The PDK used here is IHP SG13G2 with a modified .lib file: the timing, capacitance and power values were changed, while the .lef, .gds and wire RC files are unchanged. All results below are for the modified .lib, and differ from what the original PDK gives.

--- src/rtl/uart_pkg.sv ---
// rtl/uart_pkg.sv - shared types and default constants for the UART transmit path
//
// Contents:
//   tx_state_t        transmitter FSM state encoding
//   CLKS_PER_BIT_DEF  default clock cycles per serial bit
//   DATA_BITS_DEF     default data bits per frame
package uart_pkg;

   typedef enum logic [2:0] {
      IDLE,
      START,
      DATA,
      PARITY,
      STOP
   } tx_state_t;

   localparam int CLKS_PER_BIT_DEF = 10;
   localparam int DATA_BITS_DEF    = 8;

endpackage

--- src/rtl/tx_bit_timer.sv ---
// rtl/tx_bit_timer.sv - bit-period counter producing a terminal-count strobe
//
// Ports:
//   clk       system clock, rising edge
//   n_rst     synchronous active-low reset
//   enable    count while high; the count holds while low
//   clear     force the count back to 0 (wins over enable)
//   bit_tick  high during the last cycle of each bit period while enabled
module tx_bit_timer
   import uart_pkg::*;
#(
   parameter int CLKS_PER_BIT = CLKS_PER_BIT_DEF
) (
   input  logic clk,
   input  logic n_rst,
   input  logic enable,
   input  logic clear,
   output logic bit_tick
);

   // A single-cycle bit period still needs a 1-bit counter; it simply stays 0.
   localparam int              CW   = (CLKS_PER_BIT > 1) ? $clog2(CLKS_PER_BIT) : 1;
   localparam logic [CW-1:0]   TERM = CW'(CLKS_PER_BIT - 1);

   logic [CW-1:0] cnt;

   always_ff @(posedge clk) begin
      if (!n_rst) begin
         cnt <= '0;
      end else if (clear) begin
         cnt <= '0;
      end else if (enable) begin
         cnt <= (cnt == TERM) ? '0 : cnt + CW'(1);
      end
   end

   assign bit_tick = enable && (cnt == TERM);

endmodule

--- src/rtl/uart_tx.sv ---
// rtl/uart_tx.sv - UART serial transmitter (start, LSB-first data, optional parity, stop)
//
// Build option: define UART_TX_PARITY_EN to insert an even-parity bit between
// the data bits and the stop bit.
//
// Ports:
//   clk         system clock, rising edge
//   n_rst       synchronous active-low reset; aborts any frame, line goes high
//   tx_data     byte to send, captured only when a start is accepted
//   tx_start    level request to send; ignored while a frame is in flight
//   serial_out  registered serial line, idles high
//   tx_busy     high from start bit through stop bit
//   tx_done     one-cycle pulse on the edge the stop bit completes
module uart_tx
   import uart_pkg::*;
#(
   parameter int CLKS_PER_BIT = CLKS_PER_BIT_DEF,
   parameter int DATA_BITS    = DATA_BITS_DEF
) (
   input  logic                 clk,
   input  logic                 n_rst,
   input  logic [DATA_BITS-1:0] tx_data,
   input  logic                 tx_start,
   output logic                 serial_out,
   output logic                 tx_busy,
   output logic                 tx_done
);

   localparam int            IW       = $clog2(DATA_BITS);
   localparam logic [IW-1:0] LAST_IDX = IW'(DATA_BITS - 1);

   tx_state_t            state, state_next;
   logic [DATA_BITS-1:0] shift_reg, shift_next;
   logic [IW-1:0]        bit_idx, idx_next;
   logic                 serial_next;
   logic                 busy_next;
   logic                 done_next;
   logic                 accept;
   logic                 bit_tick;
`ifdef UART_TX_PARITY_EN
   logic                 parity_q, parity_next;
`endif

   tx_bit_timer #(
      .CLKS_PER_BIT(CLKS_PER_BIT)
   ) u_timer (
      .clk      (clk),
      .n_rst    (n_rst),
      .enable   (state != IDLE),
      .clear    (accept),
      .bit_tick (bit_tick)
   );

   always_ff @(posedge clk) begin
      if (!n_rst) begin
         state      <= IDLE;
         shift_reg  <= '0;
         bit_idx    <= '0;
         serial_out <= 1'b1;
         tx_busy    <= 1'b0;
         tx_done    <= 1'b0;
`ifdef UART_TX_PARITY_EN
         parity_q   <= 1'b0;
`endif
      end else begin
         state      <= state_next;
         shift_reg  <= shift_next;
         bit_idx    <= idx_next;
         serial_out <= serial_next;
         tx_busy    <= busy_next;
         tx_done    <= done_next;
`ifdef UART_TX_PARITY_EN
         parity_q   <= parity_next;
`endif
      end
   end

   // serial_out is registered, so each branch drives the line value that
   // belongs to the state being entered, not the state being left.
   always_comb begin
      state_next  = state;
      shift_next  = shift_reg;
      idx_next    = bit_idx;
      serial_next = serial_out;
      busy_next   = tx_busy;
      done_next   = 1'b0;
      accept      = 1'b0;
`ifdef UART_TX_PARITY_EN
      parity_next = parity_q;
`endif

      case (state)
         IDLE: begin
            serial_next = 1'b1;
            busy_next   = 1'b0;
            if (tx_start) begin
               accept      = 1'b1;
               shift_next  = tx_data;
               idx_next    = '0;
               state_next  = START;
               serial_next = 1'b0;
               busy_next   = 1'b1;
`ifdef UART_TX_PARITY_EN
               parity_next = ^tx_data;
`endif
            end
         end

         START: begin
            if (bit_tick) begin
               state_next  = DATA;
               serial_next = shift_reg[0];
            end
         end

         DATA: begin
            if (bit_tick) begin
               if (bit_idx == LAST_IDX) begin
`ifdef UART_TX_PARITY_EN
                  state_next  = PARITY;
                  serial_next = parity_q;
`else
                  state_next  = STOP;
                  serial_next = 1'b1;
`endif
               end else begin
                  // Bit 1 becomes the new LSB, so it is the next line value.
                  shift_next  = shift_reg >> 1;
                  idx_next    = bit_idx + IW'(1);
                  serial_next = shift_reg[1];
               end
            end
         end

`ifdef UART_TX_PARITY_EN
         PARITY: begin
            if (bit_tick) begin
               state_next  = STOP;
               serial_next = 1'b1;
            end
         end
`endif

         STOP: begin
            if (bit_tick) begin
               state_next  = IDLE;
               serial_next = 1'b1;
               busy_next   = 1'b0;
               done_next   = 1'b1;
            end
         end

         default: begin
            state_next  = IDLE;
            serial_next = 1'b1;
            busy_next   = 1'b0;
         end
      endcase
   end

endmodule
--- config.mk ---
export PLATFORM = ihp-sg13g2
export DESIGN_NAME = uart_tx
export DESIGN_NICKNAME = d
export VERILOG_FILES = /design/src/rtl/uart_pkg.sv /design/src/rtl/tx_bit_timer.sv /design/src/rtl/uart_tx.sv
export SDC_FILE = /design/constraint.sdc
export NUM_CORES = 1
export LEC_CHECK = 0
export BUFFER_PORTS_ARGS = -buffer_cell sg13g2_buf_2
export CAP_MARGIN = 20
export CORE_MARGIN = 20
export CORE_UTILIZATION = 60
export DETAILED_ROUTE_END_ITERATION = 12
export GPL_TIMING_DRIVEN = 0
export LIB_FILES = /design/modified/sg13g2_stdcell_typ_1p20V_25C.lib
export PLACE_DENSITY_LB_ADDON = 0.3
export SLEW_MARGIN = 40
export SYNTH_ARGS = -nofsm -noshare
export SYNTH_HDL_FRONTEND = slang
export SYNTH_SLANG_ARGS = --single-unit
--- constraint.sdc ---
create_clock -name clk -period 3.8 [get_ports clk]
set_clock_uncertainty 0.05 [all_clocks]
set_input_delay 0.76 -clock clk [delete_from_list [all_inputs] [get_ports clk]]
set_output_delay 0.76 -clock clk [all_outputs]
set_load 0.05 [all_outputs]
--- ihp-sg13g2_excerpts/config.mk ---
# Some lines of ihp-sg13g2/config.mk
# The design's config.mk overrides what is set with ?=.
export DONT_USE_CELLS += \
sg13g2_lgcp_1 \
sg13g2_sighold \
sg13g2_slgcp_1 \
sg13g2_dfrbp_2
export IO_PLACER_V ?= Metal2
export IO_PLACER_H ?= Metal3
export CORE_MARGIN ?= 17.5
export PLACE_DENSITY ?= 0.65
export MIN_ROUTING_LAYER    ?= Metal2
export MAX_ROUTING_LAYER    ?= Metal5
--- ihp-sg13g2_excerpts/tech.lef ---
# Some lines of ihp-sg13g2/lef/sg13g2_tech.lef
LAYER Metal1
  TYPE ROUTING ;
  DIRECTION HORIZONTAL ;
  PITCH 0.42 ;
  WIDTH 0.16 ;
END Metal1
LAYER Metal2
  TYPE ROUTING ;
  DIRECTION VERTICAL ;
  PITCH 0.48 ;
  WIDTH 0.20 ;
END Metal2
LAYER Metal3
  TYPE ROUTING ;
  DIRECTION HORIZONTAL ;
  PITCH 0.42 ;
  WIDTH 0.20 ;
END Metal3
LAYER Metal4
  TYPE ROUTING ;
  DIRECTION VERTICAL ;
  PITCH 0.48 ;
  WIDTH 0.20 ;
END Metal4
LAYER Metal5
  TYPE ROUTING ;
  DIRECTION HORIZONTAL ;
  PITCH 0.42 ;
  WIDTH 0.20 ;
END Metal5
# Some lines of ihp-sg13g2/lef/sg13g2_stdcell.lef
SITE CoreSite
  CLASS CORE ;
  SIZE 0.48 BY 3.78 ;
END CoreSite
--- ihp-sg13g2_excerpts/setRC.tcl ---
# Some lines of ihp-sg13g2/setRC.tcl
# Resistance in kohm and capacitance in pF, per um of wire. Final timing uses extracted values instead.
set_layer_rc -layer Metal2 -resistance 2.53519E-03 -capacitance 1.69121E-04
set_layer_rc -layer Metal3 -resistance 1.54329E-03 -capacitance 1.82832E-04
set_layer_rc -layer Metal4 -resistance 6.31424E-04 -capacitance 1.66454E-04
set_layer_rc -layer Metal5 -resistance 6.84051E-04 -capacitance 8.57431E-05
set_wire_rc -signal -resistance 2.07259E-03 -capacitance 1.73072E-04
set_wire_rc -clock -resistance 2.48603E-03 -capacitance 1.44812E-04
--- ihp-sg13g2_excerpts/modified/cells.lib ---
/* Modified .lib (not the original IHP SG13G2 values) */
/* Excerpt of the modified library that the flow read. Cells: for some kinds of gate, the type with
   the most total area after synthesis (run 1). It also covers part of the worst setup path after
   synthesis (run 1). Some of that path's arcs have their delay table, with only the index points
   near the path's slews and loads. Where several tables fit an arc's edges, the slowest sets its
   delay; tables that set no delay on this path are left out. Further tables are examples, with
   their first few index points only. Other cells, attributes and tables are omitted. */
/* /design/modified/sg13g2_stdcell_typ_1p20V_25C.lib (modified) */
library (sg13g2_stdcell_typ_1p20V_25C) {
  delay_model : table_lookup;
  capacitive_load_unit (1,pf);
  leakage_power_unit : "1pW";
  time_unit : "1ns";
  voltage_unit : "1V";
  input_threshold_pct_fall : 50;
  input_threshold_pct_rise : 50;
  nom_voltage : 1.2;
  output_threshold_pct_fall : 50;
  output_threshold_pct_rise : 50;
  slew_lower_threshold_pct_fall : 20;
  slew_lower_threshold_pct_rise : 20;
  slew_upper_threshold_pct_fall : 80;
  slew_upper_threshold_pct_rise : 80;
  power_lut_template (POWER_7x7ds1) {
    variable_1 : input_transition_time;
    variable_2 : total_output_net_capacitance;
  }
  lu_table_template (TIMING_DELAY_7x7ds1) {
    variable_1 : input_net_transition;
    variable_2 : total_output_net_capacitance;
  }
  power_lut_template (passive_POWER_7x1ds1) {
    variable_1 : input_transition_time;
  }
  cell (sg13g2_a21o_1) {
    area : 12.7008;
    pin (X) {
      direction : "output";
      function : "((A1*A2)+B1)";
      max_capacitance : 0.3;
      timing () {
        related_pin : "A2";
        timing_sense : positive_unate;
        timing_type : combinational;
        when : "!B1";
        cell_rise (TIMING_DELAY_7x7ds1) {
          index_1 ("0.0186, 0.0966");
          index_2 ("0.001, 0.0234");
          values ( \
            "0.136352, 0.249998", \
            "0.189837, 0.304164" \
          );
        }
      }
    }
    pin (A1) {
      direction : "input";
      capacitance : 0.00203818;
    }
    pin (A2) {
      direction : "input";
      capacitance : 0.00210551;
    }
    pin (B1) {
      direction : "input";
      capacitance : 0.00197372;
    }
  }
  cell (sg13g2_a21oi_1) {
    area : 9.072;
    cell_leakage_power : 326.259;
    pin (Y) {
      direction : "output";
      function : "!((A1*A2)+B1)";
      max_capacitance : 0.3;
      timing () {
        related_pin : "B1";
        timing_sense : negative_unate;
        timing_type : combinational;
        when : "(A1 * !A2)";
        cell_rise (TIMING_DELAY_7x7ds1) {
          index_1 ("0.0186, 0.0966");
          index_2 ("0.001, 0.0234, 0.039");
          values ( \
            "0.0712454, 0.28639, 0.432221", \
            "0.115073, 0.343122, 0.489351" \
          );
        }
      }
      internal_power () {
        related_pin : "B1";
        rise_power (POWER_7x7ds1) {
          index_1 ("0.0186, 0.0966");
          index_2 ("0.001, 0.0234");
          values ( \
            "0.00326307, 0.00391413", \
            "0.00317658, 0.00355201" \
          );
        }
      }
    }
    pin (A1) {
      direction : "input";
      capacitance : 0.00226044;
    }
    pin (A2) {
      direction : "input";
      capacitance : 0.00228712;
    }
    pin (B1) {
      direction : "input";
      capacitance : 0.00215872;
    }
  }
  cell (sg13g2_and2_1) {
    area : 9.072;
    cell_leakage_power : 221.552;
    pin (X) {
      direction : "output";
      function : "(A*B)";
      max_capacitance : 0.3;
    }
    pin (A) {
      direction : "input";
      capacitance : 0.0020849;
    }
    pin (B) {
      direction : "input";
      capacitance : 0.00207962;
    }
  }
  cell (sg13g2_and3_1) {
    area : 12.7008;
    pin (X) {
      direction : "output";
      function : "(A*B*C)";
      max_capacitance : 0.3;
      timing () {
        related_pin : "C";
        timing_sense : positive_unate;
        timing_type : combinational;
        cell_rise (TIMING_DELAY_7x7ds1) {
          index_1 ("0.0186, 0.0966, 0.174");
          index_2 ("0.001, 0.0234");
          values ( \
            "0.136945, 0.237171", \
            "0.17556, 0.276655", \
            "0.203196, 0.30623" \
          );
        }
      }
    }
    pin (A) {
      direction : "input";
      capacitance : 0.00207929;
    }
    pin (B) {
      direction : "input";
      capacitance : 0.00206182;
    }
    pin (C) {
      direction : "input";
      capacitance : 0.00206843;
    }
  }
  cell (sg13g2_buf_1) {
    area : 7.2576;
    pin (X) {
      direction : "output";
      function : "A";
      max_capacitance : 0.3;
      timing () {
        related_pin : "A";
        timing_sense : positive_unate;
        timing_type : combinational;
        cell_rise (TIMING_DELAY_7x7ds1) {
          index_1 ("0.0186, 0.0966");
          index_2 ("0.001, 0.0234");
          values ( \
            "0.0834975, 0.193729", \
            "0.139397, 0.250703" \
          );
        }
      }
    }
    pin (A) {
      direction : "input";
      capacitance : 0.00158437;
    }
  }
  cell (sg13g2_buf_16) {
    area : 45.36;
    cell_leakage_power : 2770.78;
    pin (X) {
      direction : "output";
      function : "A";
      max_capacitance : 4.8;
    }
    pin (A) {
      direction : "input";
      capacitance : 0.0119349;
    }
  }
  cell (sg13g2_dfrbpq_1) {
    area : 48.9888;
    cell_leakage_power : 704.512;
    pin (Q) {
      direction : "output";
      function : "IQ";
      max_capacitance : 0.3;
      timing () {
        related_pin : "CLK";
        timing_sense : non_unate;
        timing_type : rising_edge;
        cell_rise (TIMING_DELAY_7x7ds1) {
          index_1 ("0.0186, 0.0966, 0.174");
          index_2 ("0.001, 0.0234, 0.039");
          values ( \
            "0.187574, 0.265867, 0.317846", \
            "0.23266, 0.311642, 0.363761", \
            "0.263462, 0.3423, 0.394405" \
          );
        }
      }
    }
    pin (CLK) {
      direction : "input";
      capacitance : 0.00188338;
      internal_power () {
        rise_power (passive_POWER_7x1ds1) {
          index_1 ("0.0186, 0.0966, 0.174");
          values ( \
            "0.0167911, 0.016204, 0.0162441" \
          );
        }
      }
    }
    pin (D) {
      direction : "input";
      capacitance : 0.000965342;
    }
    pin (RESET_B) {
      direction : "input";
      capacitance : 0.00345893;
    }
    ff (IQ,IQN) {
      clear : "RESET_B'";
      clocked_on : "CLK";
      next_state : "D";
    }
  }
  cell (sg13g2_inv_1) {
    area : 5.4432;
    cell_leakage_power : 108.996;
    pin (Y) {
      direction : "output";
      function : "!(A)";
      max_capacitance : 0.3;
      timing () {
        related_pin : "A";
        timing_sense : negative_unate;
        timing_type : combinational;
        cell_fall (TIMING_DELAY_7x7ds1) {
          index_1 ("0.0186, 0.0966, 0.174");
          index_2 ("0.001, 0.0234, 0.039");
          values ( \
            "0.0222699, 0.080806, 0.119401", \
            "0.0444463, 0.131992, 0.17414", \
            "0.0564556, 0.170122, 0.219713" \
          );
        }
      }
    }
    pin (A) {
      direction : "input";
      capacitance : 0.00252336;
    }
  }
  cell (sg13g2_mux2_1) {
    area : 18.144;
    cell_leakage_power : 433.557;
    pin (X) {
      direction : "output";
      function : "(!S*A0)+(S*A1)";
      max_capacitance : 0.3;
      timing () {
        related_pin : "A0";
        timing_sense : positive_unate;
        timing_type : combinational;
        cell_rise (TIMING_DELAY_7x7ds1) {
          index_1 ("0.0186, 0.0966, 0.174");
          index_2 ("0.001, 0.0234");
          values ( \
            "0.0878716, 0.166418", \
            "0.127371, 0.206288", \
            "0.154251, 0.234161" \
          );
        }
      }
      internal_power () {
        related_pin : "S";
        rise_power (POWER_7x7ds1) {
          index_1 ("0.0186, 0.0966, 0.174");
          index_2 ("0.001, 0.0234, 0.039");
          values ( \
            "0.0176997, 0.0184419, 0.0184955", \
            "0.0175216, 0.0182261, 0.01834", \
            "0.0174607, 0.0180272, 0.0181473" \
          );
        }
      }
    }
    pin (A0) {
      direction : "input";
      capacitance : 0.00289177;
    }
    pin (A1) {
      direction : "input";
      capacitance : 0.00299999;
    }
    pin (S) {
      direction : "input";
      capacitance : 0.00525232;
    }
  }
  cell (sg13g2_nand3_1) {
    area : 9.072;
    cell_leakage_power : 112.468;
    pin (Y) {
      direction : "output";
      function : "!(A*B*C)";
      max_capacitance : 0.3;
      timing () {
        related_pin : "A";
        timing_sense : negative_unate;
        timing_type : combinational;
        cell_rise (TIMING_DELAY_7x7ds1) {
          index_1 ("0.0186, 0.0966, 0.174");
          index_2 ("0.001, 0.0234");
          values ( \
            "0.0333042, 0.116203", \
            "0.0640825, 0.172078", \
            "0.0793553, 0.21648" \
          );
        }
      }
    }
    pin (A) {
      direction : "input";
      capacitance : 0.00195824;
    }
    pin (B) {
      direction : "input";
      capacitance : 0.00204645;
    }
    pin (C) {
      direction : "input";
      capacitance : 0.00202584;
    }
  }
  cell (sg13g2_nor2_1) {
    area : 7.2576;
    cell_leakage_power : 199.016;
    pin (Y) {
      direction : "output";
      function : "!(A+B)";
      max_capacitance : 0.3;
      timing () {
        related_pin : "A";
        timing_sense : negative_unate;
        timing_type : combinational;
        cell_rise (TIMING_DELAY_7x7ds1) {
          index_1 ("0.0186, 0.0966");
          index_2 ("0.001, 0.0234");
          values ( \
            "0.0746673, 0.307792", \
            "0.116787, 0.363191" \
          );
        }
      }
    }
    pin (A) {
      direction : "input";
      capacitance : 0.00252376;
    }
    pin (B) {
      direction : "input";
      capacitance : 0.00242282;
    }
  }
  cell (sg13g2_o21ai_1) {
    area : 9.072;
    cell_leakage_power : 162.099;
    pin (Y) {
      direction : "output";
      function : "!((A1+A2)*B1)";
      max_capacitance : 0.3;
      timing () {
        related_pin : "A1";
        timing_sense : negative_unate;
        timing_type : combinational;
        cell_rise (TIMING_DELAY_7x7ds1) {
          index_1 ("0.0186, 0.0966, 0.174");
          index_2 ("0.001, 0.0234");
          values ( \
            "0.0875624, 0.292951", \
            "0.124906, 0.335402", \
            "0.149188, 0.371732" \
          );
        }
      }
    }
    pin (A1) {
      direction : "input";
      capacitance : 0.00333783;
    }
    pin (A2) {
      direction : "input";
      capacitance : 0.00330719;
    }
    pin (B1) {
      direction : "input";
      capacitance : 0.00317753;
    }
  }
  cell (sg13g2_or3_1) {
    area : 12.7008;
    cell_leakage_power : 284.081;
    pin (X) {
      direction : "output";
      function : "(A+B+C)";
      max_capacitance : 0.3;
      timing () {
        related_pin : "A";
        timing_sense : positive_unate;
        timing_type : combinational;
        cell_rise (TIMING_DELAY_7x7ds1) {
          index_1 ("0.0186, 0.0966, 0.174");
          index_2 ("0.001, 0.0234");
          values ( \
            "0.0929612, 0.190364", \
            "0.151836, 0.249807", \
            "0.191864, 0.291407" \
          );
        }
      }
    }
    pin (A) {
      direction : "input";
      capacitance : 0.00217915;
    }
    pin (B) {
      direction : "input";
      capacitance : 0.00212321;
    }
    pin (C) {
      direction : "input";
      capacitance : 0.00201859;
    }
  }
  cell (sg13g2_tiehi) {
    area : 7.2576;
    cell_leakage_power : 79.5506;
    pin (L_HI) {
      direction : "output";
      function : "1";
    }
  }
  cell (sg13g2_xnor2_1) {
    area : 14.5152;
    cell_leakage_power : 323.313;
    pin (Y) {
      direction : "output";
      function : "!(A^B)";
      max_capacitance : 0.3;
      timing () {
        related_pin : "A";
        timing_sense : non_unate;
        timing_type : combinational;
        cell_rise (TIMING_DELAY_7x7ds1) {
          index_1 ("0.0186, 0.0966");
          index_2 ("0.001, 0.0234");
          values ( \
            "0.0913854, 0.313177", \
            "0.137656, 0.367219" \
          );
        }
      }
    }
    pin (A) {
      direction : "input";
      capacitance : 0.00522826;
    }
    pin (B) {
      direction : "input";
      capacitance : 0.00473213;
    }
  }
}
Results with the modified .lib:
The excerpt's cells in the synthesized netlist (run 1)
{"cell": "dfrbpq_1", "count": 21, "total_area_um2": 1028.8}
{"cell": "mux2_1", "count": 10, "total_area_um2": 181.4}
{"cell": "a21oi_1", "count": 14, "total_area_um2": 127.0}
{"cell": "o21ai_1", "count": 14, "total_area_um2": 127.0}
{"cell": "and2_1", "count": 11, "total_area_um2": 99.8}
{"cell": "buf_16", "count": 2, "total_area_um2": 90.7}
{"cell": "nand3_1", "count": 10, "total_area_um2": 90.7}
{"cell": "nor2_1", "count": 8, "total_area_um2": 58.1}
{"cell": "inv_1", "count": 7, "total_area_um2": 38.1}
{"cell": "buf_1", "count": 5, "total_area_um2": 36.3}
{"cell": "and3_1", "count": 2, "total_area_um2": 25.4}
{"cell": "or3_1", "count": 2, "total_area_um2": 25.4}
{"cell": "xnor2_1", "count": 1, "total_area_um2": 14.5}
{"cell": "a21o_1", "count": 1, "total_area_um2": 12.7}
{"cell": "tiehi", "count": 1, "total_area_um2": 7.3}
{"cell": "types not in the excerpt (17)", "count": 37, "total_area_um2": 438.9}
{"cell": "all cells", "count": 146, "total_area_um2": 2402.1}

Cell delays on the worst setup path before layout (run 1)
No wires, ideal clock.
{"block": "synth_launch", "path_kind": "input port to flip-flop", "input_arrival_ns": 0.7600}
{"cell": "buf_1", "pins": "A to X", "edge_in_out": "rise to rise", "in_slew_ns": 0.0000, "load_pF": 0.0138, "arc_delay_ns": 0.1331, "t_out_ns": 0.8931}
{"cell": "inv_1", "pins": "A to Y", "edge_in_out": "rise to fall", "in_slew_ns": 0.1097, "load_pF": 0.0061, "arc_delay_ns": 0.0675, "t_out_ns": 0.9606}
{"cell": "a21oi_1", "pins": "B1 to Y", "edge_in_out": "fall to rise", "in_slew_ns": 0.0469, "load_pF": 0.0084, "arc_delay_ns": 0.1601, "t_out_ns": 1.1207}
{"cell": "and3_1", "pins": "C to X", "edge_in_out": "rise to rise", "in_slew_ns": 0.1620, "load_pF": 0.0021, "arc_delay_ns": 0.2041, "t_out_ns": 1.3249}
{"cell": "a21o_1", "pins": "A2 to X", "edge_in_out": "rise to rise", "in_slew_ns": 0.0410, "load_pF": 0.0010, "arc_delay_ns": 0.1515, "t_out_ns": 1.4764}
{"block": "synth_capture", "arrival_ns": 1.4764, "t_required_ns": 3.6054, "slack_ns": 2.1290}

Results with the modified .lib:
==> reports/qor.csv, run 1 <==
metric,value,unit
outcome,"complete, no violations",
Multi-input gate area,1120,µm²
max FFs per register,8,
"Cell Area, Synth",2400,µm²
Die Wd,103,µm
post-synth top area share,0.428,
Initial DRC Count,114,
worst vdd ir,0.00266,V
WL/cell,21.7,µm
Metal3 wire len,1620,µm
"Hold Violations, Final",0,
hold depth,2,
unrepaired setup endpoints after global routing,false,
largest net degree at the start of global routing,9,
Yosys reg bits,21,
Area contributors post-synth,"dfrbpq_1, mux2_1, a21oi_1",
dpl hpwl,3290,µm
Setup Buffers After CTS,0,
fin crit period,2.69,ns
library cells used by synthesis,32,
final worst slack,1.11,ns
DIE AREA,10700,µm²
Yosys top cell by area,dfrbpq_1,
Final period util,0.709,
total negative slack,0,ns
# Max-Cap Violations,0,
min-delay src,shift_reg[7],
FF-to-FF Start,state[2],
# IOs,14,
Initial DRT Pass Iterations,4,
gpl congestion,0.485,
first-pass GRT wire length,6960,µm
sequential area share after synthesis,0.428,
Seq. cell area,1030,µm²
reg2reg setup slack,1.11,ns
worst-margin pin slew,0.496,ns
Worst Setup Path Type,flop to flop,
htree depth,2,
share of cells above drive strength 1,0.159,
WP data required,3.95,ns
WHS Endpoint,shift_reg[7],
clock sinks,21,
Worst-Skew Late Latency,0.33,ns
CTS root buffer,buf_2,
crit-path max FO,8,
post-CTS sizing,0,
CP endpoint kind,flop,
reg2reg end,bit_idx[2],
Pleak,0.125,µW
Metal4 Wirelength,239,µm
n_taps,0,
Syn-to-layout area delta,16.3,%
fill count,168,
initial antenna violation count,0,
Max Root-Sink Buffers,2,
slew margin rel.,0.802,
Worst setup SP type,flop,
wl on Metal2,2370,µm
R2R cell count,10,
Power Density,222,nW/µm²
YS warnings,1,
Final nets,205,
global-route usage over all layers,0.0596,
Cells after Synth,146,
vias per inst,6.09,
DR vias,1187,
# hold bufs at CTS,0,
vias in the first global route,1172,
Final ANT Viol Nets,0,
CTS tree,built,
syn_area_per_cell,16.5,µm²
drt total wl,4230,µm
max-fanout violation count,0,
setup slack at placement,1.17,ns
DR DRC count,0,
CP arrival,2.84,ns
Final Max Slew Viols,0,
HP Class,flop to flop,
number of diodes,0,
clock-pin slew on the worst setup and hold paths,0.09,ns
chip height,103,µm
max frequency,0.371,GHz
port bufs,12,
initial core utilization,0.632,
GR Overflow Total,0,
row count,16,
Final Setup Violations,0,
CTS Buf Count,5,
core footprint,3800,µm²
[how the worst max path moves through the flow]
stage / from / endpoint / slack, ns
2_1_floorplan: n_rst / bit_idx[2] / 2.13
3_3_place_gp: n_rst / shift_reg[7] / 1.90
3_5_place_dp: state[2] / bit_idx[2] / 1.17
4_1_cts: state[2] / bit_idx[2] / 1.12
5_1_grt: state[2] / bit_idx[2] / 0.83
6_report: state[2] / bit_idx[2] / 1.11
[report_power, final]
group          internal [µW]  switching [µW]
sequential               461            2.89
combinational           31.9            21.9
clock                   64.1            38.6
total                    557            63.5
[kinds of logic (layout without fill, tap and decap cells)]
group,after synthesis,after routing,share of synthesized area
AND/OR/NAND/NOR,60,60,0.244
AO/OA/AOI/OAI,34,34,0.135
flip-flops,21,21,0.428
buffers and inverters,18,47,0.102
multiplexers,10,10,0.0755
XOR/XNOR,2,2,0.0121
other,1,21,0.00302
[final cells by class]
type / count / area share
tie: 21 / 0.0545
buffer: 11 / 0.0740
clock buffer: 8 / 0.0260
sequential: 21 / 0.368
timing repair buffer: 21 / 0.0623
multi-input combinational: 106 / 0.401
inverter: 7 / 0.0136
[synthesized netlist by cell type, drive strengths merged]
master / instances
nand2b: 3
a21o: 1
or3: 2
and4: 1
or2: 1
a22oi: 4
buf: 11
a21oi: 14
nor2b: 3
nand3b: 4
and3: 2
nand3: 10
inv: 7
nor4: 5
dfrbpq: 21
nor3: 1
nand2: 6
mux2: 10
and2: 11
nor2: 9
xor2: 1
nand4: 2
o21ai: 14
a221oi: 1
xnor2: 1
tiehi: 1
[layer usage]
metal / up-vias / track usage / part of all wire
Metal1: 608 / - / -
Metal2: 525 / 0.169 / 0.56
Metal3: 52 / 0.0808 / 0.38
Metal4: 2 / 0.00138 / 0.057
Metal5: - / 0 / 0.00047
[critical path: stages, from the launching register on]
cell      delay (ns)
dfrbpq_1        0.25
buf_8           0.12
buf_1           0.26
nand2b_1        0.17
buf_2           0.15
buf_1           0.32
nor2_2          0.18
a22oi_1         0.20
buf_8           0.21
buf_1           0.35
a21o_1          0.31
[cells in the final DEF, fill, tap and decap left out, types with 4 or more instances in the layout]
| cell type | n |
|---|---|
| tiehi | 21 |
| a22oi_1 | 4 |
| dfrbpq_1 | 21 |
| nand3b_1 | 4 |
| a21oi_1 | 14 |
| inv_1 | 7 |
| nor2_1 | 8 |
| nor4_1 | 5 |
| nand3_1 | 10 |
| buf_2 | 21 |
| buf_1 | 14 |
| nand2_1 | 5 |
| o21ai_1 | 14 |
| and2_1 | 11 |
| mux2_1 | 10 |
[through the flow]
step	hold slack (ns)	cells	cell area, µm²	utilization	total power, µW
after floorplan	0.281	166	2550	-	513
after global placement	0.310	178	2660	0.698	525
after detailed placement	0.347	187	2720	0.716	529
after CTS	0.381	195	2790	0.735	622
after global routing	0.398	195	2790	0.735	635
final	0.375	195	2790	0.735	621
Note: power is estimated with default switching activity, not from simulation.
==> run 2, diff against run 1 <==
CORE_UTILIZATION = 59   (was 60)
clock period = 2.8 ns   (was 3.8 ns; I/O delays follow)
Results with the modified .lib:
==> run 2 against run 1 <==
  * Sequential share of layout area barely moved
  * Utilization is 0.51 points lower
  * Total power increased by 35%
  * Worst setup slack worse by 0.88 ns
  * Routed wire length up 0.19%
  * Critical path depth did not move
  * Highest routed layer is now Metal4
==> reports/qor.csv, run 2 (synthesized netlist as in run 1, its figures left out) <==
metric,value,unit
Worst Setup Path Type,flop to flop,
post-route cell area,2800,µm²
Final Setup Violations,0,
DIE AREA,10800,µm²
drt total wl,4240,µm
max FFs per register,8,
"Hold Violations, Final",0,
most frequent cells in the layout,"buf_2, dfrbpq_1, tiehi",
first-pass GRT wire length,7080,µm
Worst setup SP type,flop,
R2R cell count,10,
HP Class,flop to flop,
max frequency,0.389,GHz
Power Density,301,nW/µm²
setup slack at placement,0.137,ns
placed instance area,2720,µm²
DR DRC count,0,
Final Max Slew Viols,0,
CP arrival,2.71,ns
gpl congestion,0.473,
worst setup path endpoint,bit_idx[2],
clock sinks,21,
largest net degree at the start of global routing,9,
initial antenna violation count,0,
CTS root buffer,buf_2,
Die Wd,104,µm
Final nets,205,
"most common cell after layout, fill and taps aside",buf_2,
PnR Total Power,841,µW
reg2reg end,bit_idx[2],
Seq. cell area,1030,µm²
DR vias,1197,
worst vdd ir,0.00229,V
GR Overflow Total,0,
dpl hpwl,3320,µm
WP data required,2.94,ns
Final period util,0.918,
row count,16,
CP endpoint kind,flop,
reg2reg setup slack,0.23,ns
number of diodes,0,
max-fanout violation count,0,
Initial DRC Count,220,
vias in the first global route,1174,
Pleak,0.129,µW
crit-path max FO,8,
port bufs,12,
Final ANT Viol Nets,0,
WL/cell,21.7,µm
fill count,168,
# hold bufs at CTS,0,
Syn-to-layout area delta,16.4,%
fin crit period,2.57,ns
CTS Buf Count,5,
Setup Buffers After CTS,0,
core footprint,3830,µm²
vias per inst,6.14,
n_taps,0,
Max Root-Sink Buffers,2,
share of cells above drive strength 1,0.164,
htree depth,2,
outcome,"complete, no violations",
initial core utilization,0.627,
final worst slack,0.229,ns
total negative slack,0,ns
slew margin rel.,0.804,
worst-margin pin slew,0.490,ns
Multi-input gate area,1120,µm²
global-route usage over all layers,0.0601,
# IOs,14,
Initial DRT Pass Iterations,4,
unrepaired setup endpoints after global routing,false,
chip height,104,µm
FF-to-FF Start,state[2],
clock-pin slew on the worst setup and hold paths,0.09,ns
Worst-Skew Late Latency,0.34,ns
CTS tree,built,
# Max-Cap Violations,0,
critical path startpoint,state[2],
run 2: per-stage QoR:
stage	hold slack [ns]	utilization	cells
floorplan	0.281	-	166
global placement	0.307	0.693	178
detailed placement	0.307	0.710	187
CTS	0.339	0.729	195
global route	0.364	0.730	195
finish	0.340	0.730	195
run 2: power by group:
| part | total (µW) | internal (µW) | switching [µW] |
|---|---|---|---|
| sequential | 630 | 626 | 3.97 |
| combinational | 73.2 | 43.3 | 29.8 |
| clock | 137 | 86.9 | 50.2 |
run 2: final cells by class:
class / count / area share
flip-flops and latches: 21 / 0.368
plain buffers: 11 / 0.0740
tie cells: 21 / 0.0545
inverters: 7 / 0.0136
clock buffers: 8 / 0.0260
repair buffers: 21 / 0.0629
multi-input cells: 106 / 0.401
run 2: worst max-delay path, cell delays in order (launching register included):
cell and delay (ns):
dfrbpq_1 0.25, buf_8 0.12, buf_1 0.26, nand2b_1 0.16, buf_2 0.14, buf_1 0.33, nor2_2 0.18, a22oi_1 0.22
buf_8 0.22, buf_2 0.25, a21o_1 0.24
run 2: metal layers:
layer	share of wire	vias to the layer above	track usage	wire, µm
Metal5	0	-	0	0
Metal4	0.055	0	0	231
Metal3	0.41	56	0.0885	1730
Metal2	0.54	536	0.162	2270
Metal1	-	605	-	-
run 2: worst min-delay path by stage:
stage | slack, ns | start | cells past startpoint | end
after floorplan | 0.28 | shift_reg[7] | 2 | shift_reg[7]
after global placement | 0.31 | shift_reg[7] | 2 | shift_reg[7]
after detailed placement | 0.31 | shift_reg[7] | 2 | shift_reg[7]
after CTS | 0.34 | shift_reg[7] | 2 | shift_reg[7]
after global routing | 0.36 | shift_reg[7] | 2 | shift_reg[7]
final | 0.34 | shift_reg[7] | 2 | shift_reg[7]
run 2: timing repair:
item,in CTS,in global routing
setup endpoints to repair,0,8
endpoints found under the hold margin,0,0
gates resized for setup,0,1
